--- config.mk ---
export PLATFORM = ihp-sg13g2
export DESIGN_NAME = alu_src_b_stage
export DESIGN_NICKNAME = d
export VERILOG_FILES = /design/src/rtl/alu_src_b_stage.sv
export SDC_FILE = /design/constraint.sdc
export NUM_CORES = 1
export LEC_CHECK = 0
export BUFFER_PORTS_ARGS = -buffer_cell sg13g2_buf_2
export CAP_MARGIN = 20
export CORE_MARGIN = 20
export CORE_UTILIZATION = 45
export CTS_BUF_LIST = sg13g2_buf_16
export CTS_CLUSTER_SIZE = 7
export DETAILED_ROUTE_END_ITERATION = 10
export PLACE_DENSITY_LB_ADDON = 0.12
export SLEW_MARGIN = 20
export SYNTH_ARGS = -nofsm -noshare
export SYNTH_HDL_FRONTEND = slang
export SYNTH_SLANG_ARGS = --single-unit
--- constraint.sdc ---
create_clock -name clk -period 2.5 [get_ports clk]
set_input_delay 0.25 -clock clk [delete_from_list [all_inputs] [get_ports clk]]
set_output_delay 0.25 -clock clk [all_outputs]
set_load 0.005 [all_outputs]
--- src/rtl/alu_src_b_stage.sv ---
// ALU source-B operand select stage with a 2-entry skid buffer and sticky select-error tracking.
// Optional macro ALU_SRC_B_SHIFT2_EN: sel code N_SRC+1 yields slot N_SRC-1 shifted left by 2.
module alu_src_b_stage #(
    parameter int unsigned      WIDTH     = 32,
    parameter int unsigned      N_SRC     = 3,
    parameter logic [WIDTH-1:0] CONST_VAL = WIDTH'(4)
) (
    input  logic                   clk,
    input  logic                   reset,
    input  logic                   in_valid,
    output logic                   in_ready,
    input  logic [2:0]             sel,
    input  logic [N_SRC*WIDTH-1:0] data_in,
    output logic                   out_valid,
    input  logic                   out_ready,
    output logic [WIDTH-1:0]       out_data,
    output logic                   sel_err,
    output logic [7:0]             err_count
);

    typedef enum logic [1:0] {
        EMPTY = 2'd0,
        ONE   = 2'd1,
        FULL  = 2'd2
    } state_t;

    state_t            state, state_nxt;
    logic [WIDTH-1:0]  main_data_p1;
    logic [WIDTH-1:0]  skid_data_p1;
    logic [WIDTH-1:0]  sel_word;
    logic              sel_oor;
    logic              vld_p1;
    logic              in_xfer, out_xfer;
    logic              main_load, main_from_skid, skid_load;

    // Returns {out_of_range, operand}; an out-of-range code yields a zero operand.
    function automatic logic [WIDTH:0] select_operand(input logic [2:0] s,
                                                      input logic [N_SRC*WIDTH-1:0] d);
        logic [WIDTH:0] r;
        r = {1'b1, {WIDTH{1'b0}}};
        if (s == 3'd0)
            r = {1'b0, d[WIDTH-1:0]};
        else if (s == 3'd1)
            r = {1'b0, CONST_VAL};
        for (int k = 1; k < int'(N_SRC); k++) begin
            if (int'(s) == k + 1)
                r = {1'b0, d[k*WIDTH +: WIDTH]};
        end
`ifdef ALU_SRC_B_SHIFT2_EN
        if (int'(s) == int'(N_SRC) + 1)
            r = {1'b0, d[(N_SRC-1)*WIDTH +: WIDTH] << 2};
`endif
        return r;
    endfunction

    function automatic logic [7:0] sat_inc8(input logic [7:0] c);
        return (c == 8'hFF) ? c : c + 8'd1;
    endfunction

    assign {sel_oor, sel_word} = select_operand(sel, data_in);

    assign vld_p1    = (state != EMPTY);
    assign out_valid = vld_p1;
    assign out_data  = main_data_p1;
    assign in_xfer   = in_valid && in_ready;
    assign out_xfer  = vld_p1 && out_ready;

    always_comb begin
        state_nxt      = state;
        main_load      = 1'b0;
        main_from_skid = 1'b0;
        skid_load      = 1'b0;
        case (state)
            EMPTY: begin
                if (in_xfer) begin
                    state_nxt = ONE;
                    main_load = 1'b1;
                end
            end
            ONE: begin
                if (in_xfer && out_xfer) begin
                    main_load = 1'b1;
                end else if (in_xfer) begin
                    state_nxt = FULL;
                    skid_load = 1'b1;
                end else if (out_xfer) begin
                    state_nxt = EMPTY;
                end
            end
            FULL: begin
                if (out_xfer) begin
                    state_nxt      = ONE;
                    main_from_skid = 1'b1;
                end
            end
            default: state_nxt = EMPTY;
        endcase
    end

    // Stage p1: operand registers; in_ready is precomputed from the next state so it stays a flop.
    always_ff @(posedge clk) begin
        if (!reset) begin
            state        <= EMPTY;
            in_ready     <= 1'b1;
            main_data_p1 <= '0;
            sel_err      <= 1'b0;
            err_count    <= 8'd0;
        end else begin
            state    <= state_nxt;
            in_ready <= (state_nxt != FULL);
            if (main_load)
                main_data_p1 <= sel_word;
            else if (main_from_skid)
                main_data_p1 <= skid_data_p1;
            if (in_xfer && sel_oor) begin
                sel_err   <= 1'b1;
                err_count <= sat_inc8(err_count);
            end
        end
    end

    always_ff @(posedge clk) begin
        if (skid_load)
            skid_data_p1 <= sel_word;
    end

endmodule

Word-level counts from Yosys, hierarchy flattened
Cells that the tools add are included.
Storage, ports and cells
  bits in latches: 0
  output and inout port bits: 43
  memory bits (read-only): 0
  input port bits: 103
  memories kept: 0
  word-level logic and storage cells: 43
  memory bits (writable): 0
  register bits: 76
Operators by class
  shifts and indexed selects: 0
  bitwise logic cells: 1
  multiply operators: 0
  add/sub/neg operators: 1
  muxes and demuxes: 19
  divide/modulo/power cells: 0
  equal/unequal tests: 7
  order comparisons: 0
  reduce and logical (&&, ||, !) cells: 9
Operators with widths (count)
  2-to-1 mux 33 bit: 4
  2-to-1 mux 32 bit: 2
  2-to-1 mux 2 bit: 5
  adder 8 x 1 -> 8 bit, second input constant: 1
  equality test 8 bit, second input constant: 1
  equality test 3 bit, second input constant: 2
  2-to-1 mux 1 bit: 6
  one-hot mux 2 bit (3 select lines): 1
  logical AND 1 bit: 4
  nonzero test 2 bit: 2
  equality test 3 x 1 -> 1 bit, second input constant: 1
  zero test 3 bit: 1
  equality test 2 x 1 -> 1 bit, second input constant: 1
  equality test 2 bit, second input constant: 1
  zero test 2 bit: 1
  != test 2 bit, second input constant: 1
  one-hot mux 1 bit (2 select lines): 1
  AND reduction 2 bit: 1
  NOT 1 bit: 1

Depth between registers and ports, before layout
Gate-level depths: netlist of run 1.
  depth after elaboration: 7
  depth in mapped cells: 7
  mapped depth without buffers: 4

Least setup slack after synthesis of run 1
Ideal clock, no wire load.
  kind: in2reg
  from: input port sel[0]
  to: register main_data_p1[10], in the netlist out_data[10]
  arrival time: 0.841 ns
  setup time: 0.125 ns
  path buffers: 2
  path slack: 1.534 ns
  stages: 5
  data required time: 2.375 ns
  cell sequence: buf_4 -> buf_2 -> mux2_1 -> o21ai_1 -> o21ai_1
On the way
  word-level cells in the longest chain between the ends: 5
  elaborated cells between the ends (all ways): 7
RTL lines
  start: declaration: RTL line 12  | input logic [2:0] sel,
  zero test 3 bit: RTL line 41  | if (s == 3'd0)
  2-to-1 mux 33 bit: RTL line 41
  2-to-1 mux 33 bit: RTL line 46  | if (int'(s) == k + 1)
  2-to-1 mux 33 bit (*): RTL line 46
  2-to-1 mux 32 bit (*): RTL line 111  | if (main_load)
  end signal: assignment: RTL line 112  | main_data_p1 <= sel_word;
  end signal: assignment: RTL line 114  | main_data_p1 <= skid_data_p1;
  end: declaration: RTL line 28  | logic [WIDTH-1:0] main_data_p1;
Every way passes the cells marked *; elsewhere a longest branch is shown, timed or not.
A chain may end at the register's enable or synchronous reset.

Worst setup path after layout of run 1
  from: register state[0]
  to: register main_data_p1[4], in the netlist out_data[4]
On the way
  word-level cells in the longest chain between the ends: 6
  elaborated cells between the ends (all ways): 12
RTL lines
  start: declaration: RTL line 27  | state_t state, state_nxt;
  start signal: assignment: RTL line 109  | state <= state_nxt;
  nonzero test 2 bit: RTL line 62  | assign vld_p1 = (state != EMPTY);
  logical AND 1 bit: RTL line 66  | assign out_xfer = vld_p1 && out_ready;
  logical AND 1 bit: RTL line 81  | if (in_xfer && out_xfer) begin
  2-to-1 mux 1 bit: RTL line 81
  one-hot mux 1 bit (2 select lines): RTL line 73  | case (state)
  2-to-1 mux 32 bit / nonzero test 2 bit (equally long branches)
Parallel ways exist; a longest one is shown, timed or not.

==> results.json, run 1 <==
{
  "cts_resized": 0,
  "wl_metal3_mm": 7.35,
  "relSlewSlack_pct": 83.9,
  "start_util_pct": 46.9,
  "netlist_area_mm2": 0.00804,
  "wl_per_cell_um": 24.5,
  "cts_tree": "done",
  "gp_congestion": 0.586,
  "power.switching_mw": 0.607,
  "synth-seq-area-share_pct": 46.3,
  "max_slew.worst_pin.slew_ns": 0.404,
  "max_freq_mhz": 683,
  "antenna_left": 0,
  "yosysUniqueCellTypes": 23,
  "die_area_mm2": 0.0302,
  "clkSlewWorstSetupHoldPaths_ns": 0.02,
  "p_clk_share_pct": 38.6,
  "period_share_pct": 58.5,
  "vias_per_cell": 5.34,
  "antenna_cells": 0,
  "arrival_ns": 1.54,
  "status": "finished, violations left",
  "rows": 34,
  "grt_pass1_vias": 4008,
  "cts_setup_buffers": 0,
  "power_mw": 3.59,
  "drt_wl_total_mm": 17.3,
  "end_kind": "register",
  "synth.avg_cell_area_um2": 17.4,
  "max_cap_violations": 0,
  "worstSetupPathType": "register to register",
  "dr_wl_metal4_um": 134,
  "seq_power_share_pct": 52.2,
  "drv_fanout": 1,
  "track_usage_pct": 7.84,
  "irDropWorstVdd_v": 0.00460,
  "hold_class": "primary input to register",
  "switching_share_pct": 16.9,
  "place_inst": 688,
  "combPwrFrac_pct": 9.2,
  "maxSlewViolCount": 0,
  "core_mm2": 0.0171,
  "io-pin-count": 146,
  "grt_pass1_wl_mm": 27.1,
  "synth_top_cell_by_area": "dfrbpq_1",
  "first_iter_violations": 124,
  "clock_latency_ns": 0.21,
  "p_per_area_mw_per_mm2": 343,
  "instances_no_fill": 709,
  "synthCells": 463,
  "worstPathMaxFanout": 8,
  "drive_above_1_share_pct": 28.1,
  "grt_max_degree": 17,
  "synth_area_leaders": "dfrbpq_1, o21ai_1, mux2_1",
  "synth.top_cell.area_share_pct": 46.3,
  "finalSetupViolations": 0,
  "ys_warn_count": 1,
  "ys_ff_latch": 76,
  "wirelength_metal2_mm": 9.86,
  "dp_hpwl_mm": 14.2,
  "grt-ovfl-total": 0,
  "antenna_found_initial": 0,
  "clkSinkCount": 76,
  "clk_path_buf_depth": 2,
  "die_w_um": 174,
  "portBuffers": 145,
  "clockRootBuffer": "buf_16",
  "cellLeakagePower_nw": 485,
  "taps": 0,
  "finalHoldViolCount": 0,
  "die_height_um": 174,
  "drc": 0,
  "fin_skew_ns": 0.00493,
  "setup_tns_ns": 0,
  "ctsHoldBuffers": 0,
  "finalNetCount": 810,
  "violations": "fanout limit",
  "cp.required_ns": 2.57,
  "crit_path_start_kind": "register",
  "areaGrowthSynthToFinish_pct": 30.3,
  "cts_buffers": 17,
  "timing.final.crit_period_ns": 1.46,
  "drt_first_pass_iters": 4,
  "ctsHtreeMaxLevel": 4,
  "p_int_mw": 2.98,
  "rsz0062_at_grt": "false",
  "vias": 3785
}
[placed cells by master, fill, tap and decap left out, types with 9 or more instances in the layout]
cell type    n
dfrbpq_1    76
a21oi_1     39
buf_16      17
mux2_1      37
nand2b_1    65
mux2_2      31
nand2_1     36
o21ai_1    100
inv_1        9
tiehi       76
buf_1       42
buf_2      149
[power groups by stage]
| stage | clock (mW) | combinational [mW] | sequential [mW] |
|---|---|---|---|
| global route | 1.45 | 0.374 | 1.88 |
| global placement | 0 | 0.323 | 1.88 |
| finish | 1.39 | 0.332 | 1.87 |
| CTS | 1.41 | 0.333 | 1.87 |
| floorplan | 0 | 0.227 | 1.87 |
| detailed placement | 0 | 0.331 | 1.89 |
[state kept, by name, indices dropped and copies added (netlist names)]
name / cells
out_data: 32
skid_data_p1: 32
err_count: 8
state: 2
in_ready: 1
sel_err: 1
[path summary, 6_finish.rpt]
path | startpoint | to | slack (ns) | cells past startpoint
worst max register to register | state[0] | out_data[4] | 1.04 | 6
worst min-delay path | reset | err_count[3] | 0.25 | 2
worst max-delay path | state[0] | out_data[4] | 1.04 | 6
worst min register to register | skid_data_p1[19] | skid_data_p1[19] | 0.28 | 2
[synth_stat cells]
| library cell | number |
|---|---|
| mux2_2 | 31 |
| buf_1 | 13 |
| or2_2 | 2 |
| nor2b_1 | 2 |
| buf_8 | 12 |
| and3_1 | 1 |
| nand2b_1 | 65 |
| a21oi_1 | 39 |
| nand2_1 | 36 |
| buf_4 | 6 |
| buf_2 | 10 |
| nor2_1 | 6 |
| o21ai_1 | 100 |
| and4_1 | 5 |
| nor3_1 | 4 |
| nand4_1 | 1 |
| mux2_1 | 37 |
| nand3_1 | 5 |
| and2_1 | 4 |
| tiehi | 1 |
| dfrbpq_1 | 76 |
| nand3b_1 | 2 |
| inv_1 | 5 |
[through the flow]
stage	area [µm²]	hold WS (ns)	utilization (%)	setup slack [ns]
floorplan	8580	0.262	-	1.53
global placement	9680	0.272	56.5	0.984
detailed placement	9680	0.276	56.5	0.920
CTS	10500	0.241	61.1	1.02
global route	10500	0.253	61.1	0.939
finish	10500	0.252	61.1	1.04
[kinds of logic (layout without fill, tap and decap cells)]
kind of cell | Yosys count | count (layout) | share of synthesized area, %
other | 1 | 76 | 0.0903
DFF | 76 | 76 | 46.3
buffers and inverters | 46 | 217 | 7.25
muxes | 68 | 68 | 16.0
AOI/OAI and AO/OA | 139 | 139 | 15.7
and+or+nand+nor | 133 | 133 | 14.6
[worst max-delay path, cell delays in order (launching register included)]
cell and delay, ns:
dfrbpq_1 0.22, nand3b_1 0.35, buf_2 0.23, buf_1 0.21
mux2_2 0.19, nand2b_1 0.07, o21ai_1 0.05
[layer usage]
layer	global-route usage [%]	share of wire, %	up-vias
Metal5	0	0	-
Metal4	0	0.77	0
Metal3	12.0	42	34
Metal2	20.3	57	1675
Metal1	-	-	2076
[final cells by class]
type	instances	area [µm²]
clock buffers	17	771
clock inverters	4	21.8
fillers	917	6670
inverters	5	27.2
multi-input cells	340	3720
flip-flops and latches	76	3720
tie cells	76	552
repair buffers	191	1660
(Power assumes the default switching activity.)
==> run 2, diff against run 1 <==
ABC_AREA = 1   (was unset)
clock period = 1.25 ns   (was 2.5 ns; I/O delays follow)
==> run 2 against run 1 <==
  * The flow still finishes with violations (fanout limit)
  * First-iteration DRC count up 28%
  * Flip-flop and latch count unchanged
  * Sequential share of layout area up 0.55 points
  * Maximum frequency up 29%
  * Register-to-register slack worse by 0.92 ns
  * Global-route usage up 0.56 points
  * Wire length up 0.74%
  * Die area down 5.5%
  * Cell area down 1.5%
  * Synthesized cell count up 12%
  * Core utilization up 3.2 points
==> results.json, run 2 <==
{
  "synth.avg_cell_area_um2": 14.4,
  "switching_share_pct": 17.5,
  "max_slew.worst_pin.slew_ns": 0.199,
  "track_usage_pct": 8.39,
  "max_cap_violations": 0,
  "clockRootBuffer": "buf_16",
  "fin_skew_ns": 0.00456,
  "start_util_pct": 46.5,
  "worstPathMaxFanout": 8,
  "timing.final.crit_period_ns": 1.14,
  "drv_fanout": 1,
  "areaGrowthSynthToFinish_pct": 38.2,
  "hold_ws_ns": 0.140,
  "synth_common_cells": "nand2_1, dfrbpq_1, o21ai_1",
  "ys_warn_count": 1,
  "final_cell_mix": "buf_2, nand2_1, dfrbpq_1, tiehi, o21ai_1",
  "finalSetupViolations": 0,
  "max_freq_mhz": 880,
  "status": "finished, violations left",
  "cts_tree": "done",
  "antenna_found_initial": 0,
  "setup_tns_ns": 0,
  "arrival_ns": 1.22,
  "cts_buffers": 17,
  "die_area_mm2": 0.0285,
  "p_clk_share_pct": 37.4,
  "clkSinkCount": 76,
  "cp.required_ns": 1.33,
  "drt_wl_total_mm": 17.5,
  "gp_congestion": 0.588,
  "p_int_mw": 6.08,
  "grt_max_degree": 17,
  "worstSetupPathType": "register to register",
  "synth_area_leaders": "dfrbpq_1, nand2_1, o21ai_1",
  "synth.top_cell.area_share_pct": 49.9,
  "combPwrFrac_pct": 10.3,
  "p_per_area_mw_per_mm2": 715,
  "ctsHoldBuffers": 0,
  "seq_power_share_pct": 52.3,
  "dp_hpwl_mm": 14.6,
  "grt_pass1_wl_mm": 27.2,
  "ys_ff_latch": 76,
  "cellLeakagePower_nw": 425,
  "antenna_cells": 0,
  "yosysUniqueCellTypes": 24,
  "rows": 33,
  "drt_first_pass_iters": 4,
  "relSlewSlack_pct": 92.1,
  "clk_path_buf_depth": 2,
  "ctsHtreeMaxLevel": 4,
  "vias": 3917,
  "portBuffers": 145,
  "netlist_area_mm2": 0.00747,
  "die_height_um": 169,
  "grt_pass1_vias": 4134,
  "io-pin-count": 146,
  "finalNetCount": 883,
  "clock_latency_ns": 0.21,
  "utilization_pct": 64.3,
  "core_mm2": 0.0160,
  "synthFlopType": "dfrbpq_1",
  "rsz0062_at_grt": "false",
  "violations": "fanout limit",
  "hold_class": "primary input to register",
  "clkSlewWorstSetupHoldPaths_ns": 0.02,
  "power.switching_mw": 1.29,
  "final_common_cell": "buf_2",
  "drc": 0,
  "irDropWorstVdd_v": 0.00723,
  "synth_top_cell_by_area": "dfrbpq_1",
  "synthCells": 520,
  "antenna_left": 0,
  "vias_per_cell": 5.01,
  "wl_per_cell_um": 22.3,
  "period_share_pct": 90.9,
  "die_w_um": 169,
  "synth-seq-area-share_pct": 49.9,
  "power_mw": 7.37,
  "synth_most_common_cell": "nand2_1",
  "drive_above_1_share_pct": 24.8,
  "crit_path_start_kind": "register",
  "taps": 0,
  "grt-ovfl-total": 0,
  "maxSlewViolCount": 0,
  "end_kind": "register",
  "first_iter_violations": 159,
  "finalHoldViolCount": 0
}
run 2: cell count changes in the layout (fill, tap and decap cells not counted), sizes merged, moves of 34 or more:
cell	change
nand2	+121
o21ai	-35
nor2	+36
nand2b	-64
mux2	-52
nand3	+34
run 2: final timing paths:
kind / start / to / slack [ns] / cells after the start
worst max register to register: in_ready / out_data[2] / 0.11 / 10
worst max-delay path: in_ready / out_data[2] / 0.11 / 10
worst min-delay path: reset / err_count[1] / 0.14 / 3
worst min register to register: skid_data_p1[27] / skid_data_p1[27] / 0.30 / 2
run 2: repair_timing:
action	in CTS	in global routing
setup endpoints to repair	0	12
setup buffers	0	1
resized for setup	0	4
run 2: cell type report:
class	instances	area, µm²
inverter	34	192
sequential	76	3720
timing repair buffer	199	1800
fill	844	5730
tie	76	552
multi-input combinational	376	3260
clock buffer	17	771
clock inverter	4	21.8
run 2: kinds of logic (layout without fill, tap and decap cells):
| group | count (synthesis) | after routing | synth area share [%] |
|---|---|---|---|
| AND/OR/NAND/NOR | 250 | 250 | 26.1 |
| AO/OA/AOI/OAI | 107 | 107 | 13.1 |
| flip-flops | 76 | 76 | 49.9 |
| buffers and inverters | 67 | 254 | 6.44 |
| multiplexers | 16 | 16 | 3.89 |
| XOR/XNOR | 3 | 3 | 0.583 |
| other | 1 | 76 | 0.0972 |
run 2: metrics by stage:
stage,cell area (µm²),setup slack [ns],instances
finish,10300,0.113,782
global route,10300,0.0125,782
CTS,10300,0.0458,781
detailed placement,9490,0.0626,760
global placement,9490,0.0960,760
floorplan,8010,0.281,595
run 2: power by group through the flow:
stage	logic [mW]	registers, mW	clock network [mW]
after floorplan	0.432	3.86	0
after global placement	0.729	3.87	0
after detailed placement	0.749	3.88	0
after CTS	0.756	3.86	2.79
after global routing	0.859	3.88	2.89
final	0.758	3.86	2.76
run 2: per-layer routing:
| metal | GRT usage, % | wire [µm] | vias up |
|---|---|---|---|
| Metal5 | 0 | 0 | - |
| Metal4 | 0.0321 | 255 | 0 |
| Metal3 | 13.3 | 7680 | 47 |
| Metal2 | 21.2 | 9540 | 1675 |
| Metal1 | - | - | 2195 |
run 2: worst max-delay path: stages (launching register included):
cell and delay (ns):
dfrbpq_1 0.19, nand2_2 0.08, nor2_2 0.07, inv_2 0.05
a21oi_2 0.09, buf_2 0.15, buf_4 0.14, a21oi_1 0.04
o21ai_1 0.06, nand2_1 0.08, nor2_1 0.06
